`src/rtl/seg7_scan_ctrl.sv`:
```
// rtl/seg7_scan_ctrl.sv - time-multiplexed scan controller for a shared 7-segment decoder
//
// Purpose: snapshots NDIG BCD digits once per frame, then scans them from the most
// to the least significant position. Each digit gets a GUARD all-off interval
// followed by DWELL cycles of drive. Leading-zero blanking and per-digit blink are
// applied on the way to the decoder.
//
// Ports:
//   CLK        system clock
//   nRST       asynchronous active-low reset
//   EN         scan enable, 0 blanks the display and parks in IDLE
//   DIGITS     BCD digits, DIGITS[4k+3:4k] is digit k, k=0 is rightmost
//   BLINK_MASK bit k=1 makes digit k blink
//   LZB        leading-zero blanking enable
//   DEC_DIN    code to the shared decoder, 4'hF is blank
//   nDIG       active-low one-hot digit select
//   FRAME      one-cycle pulse during the LOAD cycle
module seg7_scan_ctrl #(
  parameter int NDIG         = 6,
  parameter int DWELL        = 4096,
  parameter int GUARD        = 64,
  parameter int BLINK_FRAMES = 64
) (
  input  logic                CLK,
  input  logic                nRST,
  input  logic                EN,
  input  logic [4*NDIG-1:0]   DIGITS,
  input  logic [NDIG-1:0]     BLINK_MASK,
  input  logic                LZB,
  output logic [3:0]          DEC_DIN,
  output logic [NDIG-1:0]     nDIG,
  output logic                FRAME
);

  localparam int IW   = $clog2(NDIG);
  localparam int CMAX = (DWELL > GUARD) ? DWELL : GUARD;
  localparam int CW   = $clog2(CMAX);
  localparam int FW   = $clog2(BLINK_FRAMES + 1);

  localparam logic [CW-1:0] GUARD_LAST = CW'(GUARD - 1);
  localparam logic [CW-1:0] DWELL_LAST = CW'(DWELL - 1);
  localparam logic [FW-1:0] FRAMES_TOP = FW'(BLINK_FRAMES);
  localparam logic [IW-1:0] IDX_TOP    = IW'(NDIG - 1);

  typedef enum logic [1:0] {S_IDLE, S_LOAD, S_GUARD, S_ON} state_t;

  state_t              r_state;
  logic [IW-1:0]       r_idx;
  logic [CW-1:0]       r_cnt;
  logic [FW-1:0]       r_fcnt;
  logic                r_phase;
  logic [4*NDIG-1:0]   r_sh_digits;
  logic [NDIG-1:0]     r_sh_mask;
  logic                r_sh_lzb;
  logic                r_sh_phase;
  logic [3:0]          r_dec;
  logic [NDIG-1:0]     r_ndig;
  logic                r_frame;

  logic [FW-1:0]       w_fcnt_inc;
  logic                w_fcnt_wrap;
  logic [IW-1:0]       w_idx_dec;
  logic [3:0]          w_first_code;
  logic [3:0]          w_next_code;
  logic [NDIG-1:0]     w_ndig_on;

  // Effective decoder code for digit k: leading-zero blank, then blink, then raw.
  function automatic logic [3:0] eff_code(
    input logic [4*NDIG-1:0] digits,
    input logic [NDIG-1:0]   mask,
    input logic              lzb,
    input logic              phase,
    input logic [IW-1:0]     k
  );
    logic       lead_zero;
    logic       blink_sel;
    logic [3:0] raw;
    lead_zero = 1'b1;
    blink_sel = 1'b0;
    raw       = 4'h0;
    for (int j = 0; j < NDIG; j++) begin
      if (j == int'(k)) begin
        raw       = digits[4*j +: 4];
        blink_sel = mask[j];
      end
      if ((j >= int'(k)) && (digits[4*j +: 4] != 4'h0)) lead_zero = 1'b0;
    end
    if (lzb && (k != '0) && lead_zero) return 4'hF;
    if (phase && blink_sel) return 4'hF;
    return raw;
  endfunction

  assign w_fcnt_inc  = r_fcnt + 1'b1;
  assign w_fcnt_wrap = (w_fcnt_inc == FRAMES_TOP);
  assign w_idx_dec   = r_idx - 1'b1;
  assign w_ndig_on   = ~(NDIG'(1) << r_idx);

  // The first digit's code is needed in the GUARD cycle right after LOAD, before the
  // shadow registers are visible, so it is computed from the values being latched.
  // The blink phase in effect for a frame is the one held before this LOAD's update.
  assign w_first_code = eff_code(DIGITS, BLINK_MASK, LZB, r_phase, IDX_TOP);
  assign w_next_code  = eff_code(r_sh_digits, r_sh_mask, r_sh_lzb, r_sh_phase, w_idx_dec);

  always_ff @(posedge CLK or negedge nRST) begin
    if (!nRST) begin
      r_state     <= S_IDLE;
      r_idx       <= '0;
      r_cnt       <= '0;
      r_fcnt      <= '0;
      r_phase     <= 1'b0;
      r_sh_digits <= '0;
      r_sh_mask   <= '0;
      r_sh_lzb    <= 1'b0;
      r_sh_phase  <= 1'b0;
      r_dec       <= 4'hF;
      r_ndig      <= '1;
      r_frame     <= 1'b0;
    end else if (!EN) begin
      // Frame counter and blink phase survive a disable so blinking stays regular.
      r_state <= S_IDLE;
      r_idx   <= '0;
      r_cnt   <= '0;
      r_dec   <= 4'hF;
      r_ndig  <= '1;
      r_frame <= 1'b0;
    end else begin
      case (r_state)
        S_IDLE: begin
          r_state <= S_LOAD;
          r_frame <= 1'b1;
        end
        S_LOAD: begin
          r_frame     <= 1'b0;
          r_sh_digits <= DIGITS;
          r_sh_mask   <= BLINK_MASK;
          r_sh_lzb    <= LZB;
          r_sh_phase  <= r_phase;
          r_idx       <= IDX_TOP;
          r_cnt       <= '0;
          r_dec       <= w_first_code;
          if (w_fcnt_wrap) begin
            r_fcnt  <= '0;
            r_phase <= ~r_phase;
          end else begin
            r_fcnt <= w_fcnt_inc;
          end
          r_state <= S_GUARD;
        end
        S_GUARD: begin
          if (r_cnt == GUARD_LAST) begin
            r_cnt   <= '0;
            r_ndig  <= w_ndig_on;
            r_state <= S_ON;
          end else begin
            r_cnt <= r_cnt + 1'b1;
          end
        end
        S_ON: begin
          if (r_cnt == DWELL_LAST) begin
            r_cnt  <= '0;
            r_ndig <= '1;
            if (r_idx == '0) begin
              r_dec   <= 4'hF;
              r_frame <= 1'b1;
              r_state <= S_LOAD;
            end else begin
              r_idx   <= w_idx_dec;
              r_dec   <= w_next_code;
              r_state <= S_GUARD;
            end
          end else begin
            r_cnt <= r_cnt + 1'b1;
          end
        end
        default: r_state <= S_IDLE;
      endcase
    end
  end

  assign DEC_DIN = r_dec;
  assign nDIG    = r_ndig;
  assign FRAME   = r_frame;

endmodule

```
`config.mk`:
```
export PLATFORM = asap7
export DESIGN_NAME = seg7_scan_ctrl
export DESIGN_NICKNAME = d
export VERILOG_FILES = /design/src/rtl/seg7_scan_ctrl.sv
export SDC_FILE = /design/constraint.sdc
export NUM_CORES = 1
export LEC_CHECK = 0
export BUFFER_PORTS_ARGS = -buffer_cell BUFx2_ASAP7_75t_R
export CELL_PAD_IN_SITES_DETAIL_PLACEMENT = 1
export CELL_PAD_IN_SITES_GLOBAL_PLACEMENT = 2
export CORE_ASPECT_RATIO = 1.1
export CORE_MARGIN = 3
export CORE_UTILIZATION = 31
export CORNER = BC
export DETAILED_ROUTE_END_ITERATION = 10
export HOLD_SLACK_MARGIN = 3.0
export MAX_ROUTING_LAYER = M5
export PLACE_DENSITY = 0.71
export SYNTH_ARGS = -nofsm -noshare
export SYNTH_HDL_FRONTEND = slang
export SYNTH_SLANG_ARGS = --single-unit
```
`constraint.sdc`:
```
# times in ps, capacitances in fF
create_clock -name CLK -period 400 [get_ports CLK]
set_input_delay 20 -clock CLK [delete_from_list [all_inputs] [get_ports CLK]]
set_output_delay 20 -clock CLK [all_outputs]
set_load 3 [all_outputs]
```
==> metrics.md, run 1 <==
| Metric | Value |
|---|---|
| Area leader, netlist | DFFASRHQNx1 |
| Arr. time, crit path | 308 ps |
| Run status | complete, no violations |
| Via density | 6.23 |
| Final slew viol count | 0 |
| Layout overhead on the synthesized area | 25.3% |
| Diodes inserted | 0 |
| RSZ-0062 raised after global routing | no |
| Setup violators final | 0 |
| NetSw | 0.000425 W |
| Setup crit end kind | register |
| Clk pwr share | 17.7% |
| Worst Setup Path Type | reg -> reg |
| DP HPWL | 961 µm |
| Ys flop type | DFFASRHQNx1 |
| IO Port Bufs | 44 |
| Max-Cap Viols | 0 |
| Rel. slew slack | 63.6% |
| Worst path cell trace | INVx1 -> OR4x1 -> OA211x2 -> AOI21x1 -> OA31x2 |
| Commonest cells post-synth | DFFASRHQNx1, INVx1, AO21x1 |
| Cell Area, Synth | 53.6 µm² |
| Share of layout cells above drive strength 1 | a little over a third |
| Switching share of power | 37.6% |
| Sink Count | 68 |
| Fin crit share | 68.7% |
| Max Clk Rate | roughly 3600 MHz |
| GR Util All Layers | 5.60% |
| DR WL/cell | 2.03 µm |
| Leak Pwr | approximately 34 nW |
| Worst min-delay path category | in -> reg |
| Combinational share of power | 40.3% |
| Synth top area share | about 48% |
| IO Pins | 45 |
| Synth warnings | 1 |
| Final Net Count | 559 |
| CTS H-tree lvls | 3 |
| Global-route wire length before repair | just over 2000 µm |
| Largest stage delay on the critical path | slightly below 80 ps |
| Syn Area/Cell | 0.147 µm² |
| Final setup skew | 2.67 ps |
| Clk Latency, worst-skew pair | about 47 ps |
| Crit-path max FO | 19 |
| Distinct cells, synth | 33 |
| Ys async rst share | between 90% and 100% |
| Initial core utilization | 31.9% |
| Post-Syn Instances | 366 |
| Routability-driven placement congestion ratio | 0.592 |
| Vias in the first global route | 3896 |
| WHS | 7.60 ps |
| Die footprint | 367 µm² |
| M4 WL post-DR | 65 µm |
| Worst path bufs/invs | 1 |
| CP max stage cell | DFFASRHQNx1 |
| Synth Register Bits | 68 |
| Height of the die | 19.8 µm |
| Final critical-path required period | 275 ps |
| Worst EP required | 433 ps |
| Setup TNS | 0 ps |
| Clock slew at reported path FFs | roughly 17 ps |
| Die Width | 18.5 µm |
| DRC viols | 0 |
| CTS tree | done |
| Final WL | around 1300 µm |
| Top delay family on crit path | flip-flops |
| Pwr/cell area | roughly 17000 nW/µm² |
| Pre-antenna DRT Iters | 4 |
| Largest net degree at the start of global routing | 42 |
| GR Overflow Total | 0 |
| Clock Root Buffer | BUFx4 |
| Core ar. | 168 µm² |
| M2 wire length | 542 µm |
| Rows | 50 |
| Starting DRT DRC Count | 123 |
| Antenna viol nets, final | 0 |
| Sequential fraction of the synthesis area | about 48% |
| Pint | 0.000705 W |
| Via count of the routed design | ~4k |
| Count leader, synth | DFFASRHQNx1 |
| CTS max path bufs | 2 |
| CP Launch Type | register |
| Fin. Hold Viols | 0 |
| Routed wl M3 | 605 µm |
| Worst Tran Pin Value | 116 ps |
| Top sig layer | M5 |
| Area contributors post-synth | DFFASRHQNx1, AO21x1, AND2x2, OR3x1, NAND2x1 |
| Total CTS buffers | 9 |
| Sequential share of power | 42.0% |
| VDD IR-drop max | 0.00257 V |
-- path summary, 6_finish.rpt --
path	cells after the start	from	end	slack [ps]
setup reg to reg	5	r_idx[2]$_DFFE_PN0P_	DEC_DIN[1]$_DFFE_PN1P_	125
hold / removal	4	DIGITS[9]	r_sh_digits[9]$_DFFE_PN0P_	8
hold reg to reg	1	nDIG[3]$_DFFE_PN1P_	nDIG[3]$_DFFE_PN1P_	39
max in group asynchronous	4	nRST	r_phase$_DFFE_PN0P_	306
setup / recovery	5	r_idx[2]$_DFFE_PN0P_	DEC_DIN[1]$_DFFE_PN1P_	125
min in group asynchronous	3	nRST	r_sh_digits[20]$_DFFE_PN0P_	15
-- cells by family (layout without fill, tap and decap cells) --
kind of cell,after synthesis,count (layout),synth area share (%)
and+or+nand+nor,141,141,24.1
AOI/OAI and AO/OA,90,90,19.1
DFF,68,68,48.1
buffers and inverters,56,152,5.65
xor gates and xnor gates,10,10,2.99
other,1,68,0.0815
-- cell usage in the layout, fill, tap and decap left out, drive strengths merged, types with 12 or more instances in the layout --
cell	n
AND2	26
AND3	15
AO21	33
BUF	115
DFFASRHQN	68
INV	37
NAND2	20
NOR2	20
OA21	12
OR3	26
OR4	12
TIEHI	68
-- power by group through the flow --
stage	registers (W)	logic (W)	clock network, W
floorplan	0.000435	0.000428	0
global placement	0.000479	0.000442	0
detailed placement	0.000481	0.000446	0
CTS	0.000475	0.000459	0.000205
global route	0.000482	0.000480	0.000212
finish	0.000474	0.000456	0.000200
-- cell type report --
class	instances	area, µm²
Tie cell	68	2.97
Fill cell	1056	101
Inverter	37	1.62
Clock buffer	15	1.84
Timing Repair Buffer	100	7.32
Sequential cell	68	25.8
Multi-Input combinational cell	241	24.8
Tap cell	100	2.92
-- flip-flops by register name (all words and copies together) (netlist names) --
register / count
r_sh_phase: 1
r_idx: 3
r_sh_digits: 24
FRAME: 1
r_sh_mask: 6
r_sh_lzb: 1
r_phase: 1
r_cnt: 12
DEC_DIN: 4
r_fcnt: 7
nDIG: 6
r_state: 2
-- metal layers --
metal | track usage (%) | vias up
M1 | - | 1515
M2 | 9.76 | 2241
M3 | 8.09 | 124
M4 | 1.01 | 38
M5 | 2.17 | 0
M6 | - | 0
M7 | - | -
-- worst reg2reg max path, stage by stage (launching register included) --
cell and delay, ps:
DFFASRHQNx1 77, INVx1 66, OR4x1 45, OA211x2 28, AOI21x1 19, OA31x2 27
-- through the flow --
step | utilization, % | area [µm²] | power, W | cells | setup WS [ps]
floorplan | - | 56.6 | 0.000862 | 433 | 188
finish | 39.9 | 67.2 | 0.00113 | 629 | 125
detailed placement | 36.5 | 61.5 | 0.000927 | 560 | 131
global route | 39.9 | 67.2 | 0.00117 | 629 | 118
CTS | 39.9 | 67.2 | 0.00114 | 629 | 130
global placement | 36.5 | 61.5 | 0.000921 | 560 | 137
-- what timing repair did --
item | CTS | global route
gates resized for setup | 0 | 0
setup buffers | 0 | 0
hold endpoints to repair | 54 | 0
hold buffers | 54 | 0
endpoints found under the setup margin | 0 | 0
Power figures use the tool's default switching activity.
==> inputs of run 2 (changes only) <==
--- a/config.mk
+++ b/config.mk
@@ -15,7 +15,7 @@
 export DETAILED_ROUTE_END_ITERATION = 10
 export HOLD_SLACK_MARGIN = 3.0
 export MAX_ROUTING_LAYER = M5
-export PLACE_DENSITY = 0.71
+export PLACE_DENSITY = 0.73
 export SYNTH_ARGS = -nofsm -noshare
 export SYNTH_HDL_FRONTEND = slang
 export SYNTH_SLANG_ARGS = --single-unit
==> constraint.sdc (replaced) <==
# times in ps, capacitances in fF
create_clock -name CLK -period 230 [get_ports CLK]
set_input_delay 11.5 -clock CLK [delete_from_list [all_inputs] [get_ports CLK]]
set_output_delay 11.5 -clock CLK [all_outputs]
set_load 3 [all_outputs]
==> metrics.md, run 2 (synthesis results as in run 1) <==
| Metric | Value |
|---|---|
| Final slew viol count | 0 (unchanged) |
| Setup crit end kind | register |
| Diodes inserted | 0 (unchanged) |
| Antenna viol nets, final | 0 (unchanged) |
| Pre-antenna DRT Iters | 2 (-2) |
| Final WL | 1350 µm (+6.0%) |
| Setup violators final | 0 (unchanged) |
| RSZ-0062 raised after global routing | no |
| GR Util All Layers | 5.95% (+0.35 points) |
| GR Overflow Total | 0 (unchanged) |
| Core ar. | 168 µm² (unchanged) |
| Most frequent cells in the layout | BUFx2, DFFASRHQNx1, TIEHIx1 |
| Initial core utilization | 31.9% (unchanged) |
| Worst Tran Pin Value | 76.4 ps (-40.1 ps) |
| Filler cells | 1085 (+2.7%) |
| Clk Latency, worst-skew pair | 48 ps (about the same) |
| Final Util | 42.6% (+2.7 points) |
| CTS H-tree lvls | 3 (unchanged) |
| CTS max path bufs | 2 (unchanged) |
| Max Clk Rate | 4470 MHz (+23%) |
| Rows | 50 (unchanged) |
| Final critical-path required period | 224 ps (-51.1 ps) |
| CP Launch Type | register |
| Fin crit share | 97.2% (+29 points) |
| Arr. time, crit path | 256 ps (-52 ps) |
| Commonest non-fill, non-tap cell in the layout | BUFx2 |
| Routability-driven placement congestion ratio | 0.578 (-2.4%) |
| Global-route wire length before repair | 2160 µm (+6.6%) |
| Worst R2R Start | r_cnt[0]$_DFFE_PN0P_ |
| Leak Pwr | 37.4 nW (+11%) |
| Worst Setup Path Type | reg -> reg |
| Pwr/cell area | 29600 nW/µm² (+76%) |
| Worst EP required | 262 ps (-171 ps) |
| Final Net Count | 615 (+10%) |
| Largest net degree at the start of global routing | 29 (-31%) |
| VDD IR-drop max | 0.00532 V (+110%) |
| Hold worst-path end | DEC_DIN[2]$_DFFE_PN1P_ |
| Max reg flops | 24 (unchanged) |
| Hold Crit Start | DIGITS[22] |
| Layout overhead on the synthesized area | 33.9% |
| Run status | complete, no violations |
| Sink Count | 68 (unchanged) |
| DR WL/cell | 1.97 µm (-2.9%) |
| Share of layout cells above drive strength 1 | 42.7% (+6.4 points) |
| Hold Path Stages | 5 (+1) |
| Max-Cap Viols | 0 (unchanged) |
| Biggest regs | r_sh_digits (24), r_cnt (12), r_fcnt (7) |
| Clock Root Buffer | BUFx4 |
| Worst path cell trace | OR4x2 -> OR3x1 -> OA211x2 -> OR3x2 -> AOI22x1 |
| Crit-path max FO | 6 (-13) |
| Die footprint | 367 µm² (unchanged) |
| CTS tree | done |
| Worst r2r dst | nDIG[4]$_DFFE_PN1P_ |
| Clock slew at reported path FFs | 17 ps (about the same) |
| R2r setup slk | 6 ps (-119 ps) |
| CP max stage cell | DFFASRHQNx1 |
| IO Pins | 45 (unchanged) |
| Fin. Hold Viols | 0 (unchanged) |
| IO Port Bufs | 44 (unchanged) |
| Reg2reg path depth | 5 (unchanged) |
| DP HPWL | 1000 µm (+4.1%) |
| Starting DRT DRC Count | 74 (-40%) |
| Final setup skew | 3.70 ps (+1.03 ps) |
| DRC viols | 0 (unchanged) |
| Total CTS buffers | 9 (unchanged) |
| Largest stage delay on the critical path | 54 ps (-23 ps) |
| Worst min-delay path category | in -> reg |
| Vias in the first global route | 4128 (+6.0%) |
| Via count of the routed design | 4239 (+8.2%) |
| Height of the die | 19.8 µm (unchanged) |
| Most flop-heavy register | r_sh_digits |
| Setup TNS | 0 ps (unchanged) |
| Die Width | 18.5 µm (unchanged) |
| Via density | 6.18 (-0.80%) |
| Rel. slew slack | 76.1% (+13 points) |
[run 2: routing by layer]
layer,wire [µm],track usage [%],up-vias
M5,65,2.09,0
M7,0,-,-
M6,0,-,0
M2,571,10.3,2425
M4,73,1.11,37
M3,642,8.80,149
M1,-,-,1628
[run 2: worst max path at each step]
stage,start,endpoint,slack [ps],cells after the start
CTS,r_cnt[0]$_DFFE_PN0P_,nDIG[5]$_DFFE_PN1P_,0.06,5
global placement,r_cnt[0]$_DFFE_PN0P_,nDIG[5]$_DFFE_PN1P_,7,5
detailed placement,r_cnt[0]$_DFFE_PN0P_,nDIG[2]$_DFFE_PN1P_,3,5
floorplan,r_cnt[0]$_DFFE_PN0P_,nDIG[0]$_DFFE_PN1P_,18,6
finish,r_cnt[0]$_DFFE_PN0P_,nDIG[4]$_DFFE_PN1P_,6,5
global route,r_cnt[0]$_DFFE_PN0P_,r_cnt[1]$_DFFE_PN0P_,2,5
[run 2: critical path, delay by kind of cell (launching register included)]
kind | cells | cell delay, ps
DFF | 1 | 54
and+or+nand+nor | 3 | 107
AOI/OAI and AO/OA | 2 | 45
[run 2: through the flow]
step	total power [W]	cell area [µm²]	instances	hold WS, ps	setup WS (ps)
after floorplan	0.00150	56.6	433	-14.3	18.0
after global placement	0.00167	63.5	582	26.4	6.60
after detailed placement	0.00168	63.5	582	26.6	2.83
after CTS	0.00213	71.8	686	3.78	0.0551
after global routing	0.00220	71.8	686	3.77	2.03
final	0.00212	71.8	686	5.73	6.46
[run 2: what timing repair did]
| action | CTS | global route |
|---|---|---|
| hold endpoints to repair | 60 | 0 |
| resized for setup | 0 | 1 |
| hold buffers | 88 | 0 |
| setup buffers | 0 | 0 |
| setup endpoints to repair | 0 | 6 |
[run 2: area by class of cell]
class                   count  area, µm²  area share (%)
clock buffers              14       1.71            2.38
clock inverters             2      0.175           0.244
inverters                  37       1.62            2.25
multi-input cells         241       24.8            34.5
flip-flops and latches     68       25.8            35.9
well taps                 100       2.92            4.06
tie cells                  68       2.97            4.14
repair buffers            156       11.8            16.5
[run 2: report_power, final]
group | leakage (nW) | internal, W | total [W] | switching, W
sequential | 7.84 | 0.000631 | 0.000785 | 0.000154
combinational | 28.0 | 0.000513 | 0.000984 | 0.000471
clock | 1.51 | 0.000187 | 0.000353 | 0.000165
==> inputs of run 3 (changes only) <==
--- a/config.mk
+++ b/config.mk
@@ -15,7 +15,7 @@
 export DETAILED_ROUTE_END_ITERATION = 10
 export HOLD_SLACK_MARGIN = 3.0
 export MAX_ROUTING_LAYER = M5
-export PLACE_DENSITY = 0.73
+export PLACE_DENSITY_LB_ADDON = 0.2
 export SYNTH_ARGS = -nofsm -noshare
 export SYNTH_HDL_FRONTEND = slang
 export SYNTH_SLANG_ARGS = --single-unit
==> metrics.md, run 3 (synthesis results as in run 1) <==
| Metric | Value |
|---|---|
| Run status | complete, no violations |
| Leak Pwr | 37.7 nW (+0.80%) |
| Die Width | 18.5 µm (unchanged) |
| Switching share of power | 36.7% (-0.59 points) |
| Worst EP required | 262 ps (about the same) |
| RSZ-0062 raised after global routing | no |
| Combinational share of power | 46.8% (+0.4 points) |
| Layout overhead on the synthesized area | 33.9% (about the same) |
| Max Clk Rate | 4580 MHz (+2.3%) |
| Crit-path most repeated cell | OR3x2 |
| DP HPWL | 1010 µm (+1.1%) |
| Final setup skew | 2.79 ps (-0.904 ps) |
| Rows | 50 (unchanged) |
| Worst R2R Start | r_cnt[0]$_DFFE_PN0P_ |
| Clock slew at reported path FFs | 16 ps (about the same) |
| CTS H-tree lvls | 3 (unchanged) |
| Final Net Count | 613 (-0.33%) |
| Routed wl M3 | 669 µm (+4.2%) |
| Fin crit share | 95.0% (-2.2 points) |
| Clk Latency, worst-skew pair | 47 ps (about the same) |
| Biggest regs | r_sh_digits (24), r_cnt (12), r_fcnt (7) |
| Vias in the first global route | 4163 (+0.85%) |
| GR Overflow Total | 0 (unchanged) |
| Most flop-heavy register | r_sh_digits |
| Total CTS buffers | 9 (unchanged) |
| CP startpoint | r_cnt[0]$_DFFE_PN0P_ |
| CTS tree | done |
| Top delay family on crit path | simple AND/OR/NAND/NOR gates |
| Via density | 6.21 (+0.44%) |
| M4 WL post-DR | 76 µm (+4.1%) |
| Most frequent cells in the layout | BUFx2, DFFASRHQNx1, TIEHIx1 |
| Share of layout cells above drive strength 1 | 42.4% (-0.30 points) |
| Max reg flops | 24 (unchanged) |
| Via count of the routed design | 4239 (unchanged) |
| Pint | 0.00135 W (+1.0%) |
| Height of the die | 19.8 µm (unchanged) |
| Largest net degree at the start of global routing | 38 (+31%) |
| Antenna viol nets, final | 0 (unchanged) |
| IO Pins | 45 (unchanged) |
| Commonest non-fill, non-tap cell in the layout | BUFx2 |
| Setup violators final | 0 (unchanged) |
| Setup TNS | 0 ps (unchanged) |
| Worst min-delay path category | in -> reg |
| Pre-antenna DRT Iters | 4 (+2) |
| Max-Cap Viols | 0 (unchanged) |
| Crit-path max FO | 6 (unchanged) |
| NetSw | 0.000779 W (-1.5%) |
| Largest stage delay on the critical path | 54 ps (about the same) |
| Clk pwr share | 16.9% (+0.3 points) |
| VDD IR-drop max | 0.00520 V (-2.3%) |
| Final slew viol count | 0 (unchanged) |
| GR Util All Layers | 6.15% (+0.20 points) |
| Final critical-path required period | 218 ps (-5.08 ps) |
| Core ar. | 168 µm² (unchanged) |
| Sequential share of power | 36.3% (-0.7 points) |
| Die footprint | 367 µm² (unchanged) |
| Sink Count | 68 (unchanged) |
| Starting DRT DRC Count | 76 (+2.7%) |
| Arr. time, crit path | 251 ps (-5 ps) |
| Power Total | 0.00212 W (about the same) |
| Worst Tran Pin Value | 76.2 ps (-0.178 ps) |
| Clock Root Buffer | BUFx4 |
| Hold Crit Start | DIGITS[22] |
| Pwr/cell area | 29600 nW/µm² (about the same) |
| Top sig layer | M5 |
| CTS max path bufs | 2 (unchanged) |
| CP Launch Type | register |
| Final WL | 1400 µm (+3.3%) |
| Worst path bufs/invs | 0 (unchanged) |
| Rel. slew slack | 76.2% (about the same) |
| CP max stage cell | DFFASRHQNx1 |
| Worst path cell trace | OR4x2 -> OR3x2 -> OA211x2 -> OR3x2 -> AOI22x1 |
| DR WL/cell | 2.05 µm (+3.8%) |
| DRC viols | 0 (unchanged) |
| Fin. Hold Viols | 0 (unchanged) |
| IO Port Bufs | 44 (unchanged) |
| M2 wire length | 596 µm (+4.4%) |
| Initial core utilization | 31.9% (unchanged) |
| Setup crit end kind | register |
| Diodes inserted | 0 (unchanged) |
| Global-route wire length before repair | 2210 µm (+2.2%) |
| Worst Setup Path Type | reg -> reg |
| Setup repair bufs after CTS | 0 (unchanged) |
| Routability-driven placement congestion ratio | 0.594 (+2.8%) |
## run 3: cell count changes in the layout (fill, tap and decap cells not counted), sizes merged
cell,delta
INV,-2
BUF,-1
## run 3: per-stage QoR
stage | hold WS (ps) | instances | area, µm² | worst slack, ps | utilization (%)
floorplan | -14.3 | 433 | 56.6 | 18.0 | -
global placement | 26.4 | 582 | 63.6 | 11.7 | 37.8
finish | 6.78 | 683 | 71.8 | 11.5 | 42.6
global route | 3.82 | 683 | 71.8 | 6.63 | 42.6
CTS | 3.74 | 683 | 71.8 | 5.33 | 42.6
detailed placement | 26.6 | 582 | 63.6 | 7.67 | 37.8
## run 3: power by group through the flow
stage | clock network, W | registers [W] | logic, W
after detailed placement | 0 | 0.000783 | 0.000889
final | 0.000360 | 0.000771 | 0.000993
after global routing | 0.000380 | 0.000784 | 0.00105
after floorplan | 0 | 0.000756 | 0.000744
after CTS | 0.000367 | 0.000773 | 0.000995
after global placement | 0 | 0.000782 | 0.000885
## run 3: path summary, 6_finish.rpt
path | end | slack [ps] | cells past startpoint
max | nDIG[5]$_DFFE_PN1P_ | 12 | 5
min | DEC_DIN[2]$_DFFE_PN1P_ | 7 | 5
max reg2reg | nDIG[5]$_DFFE_PN1P_ | 12 | 5
min reg2reg | nDIG[4]$_DFFE_PN1P_ | 40 | 1
max in group asynchronous | r_sh_digits[12]$_DFFE_PN0P_ | 160 | 5
min in group asynchronous | nDIG[3]$_DFFE_PN1P_ | 9 | 4
## run 3: layer usage
layer | track usage [%] | vias up
M7 | - | -
M3 | 9.21 | 149
M6 | - | 0
M5 | 1.97 | 0
M4 | 1.36 | 39
M1 | - | 1623
M2 | 10.5 | 2428
## run 3: worst min-delay path, cell delays in order
cell and delay (ps):
BUFx2 10, BUFx2 14, INVx1 7, AOI22x1 6, OA31x2 16
## run 3: layout make-up
type / instances / area, µm²
flip-flops and latches: 68 / 25.8
multi-input cells: 241 / 24.8
repair buffers: 154 / 11.8
inverters: 37 / 1.62
clock buffers: 15 / 1.92
fillers: 1089 / 96.6
well taps: 100 / 2.92
tie cells: 68 / 2.97
## run 3: timing repair
action                                  in CTS  in global routing
endpoints found under the hold margin       61                  0
gates resized for setup                      0                  1
hold buffers                                86                  0
endpoints found under the setup margin       0                  5
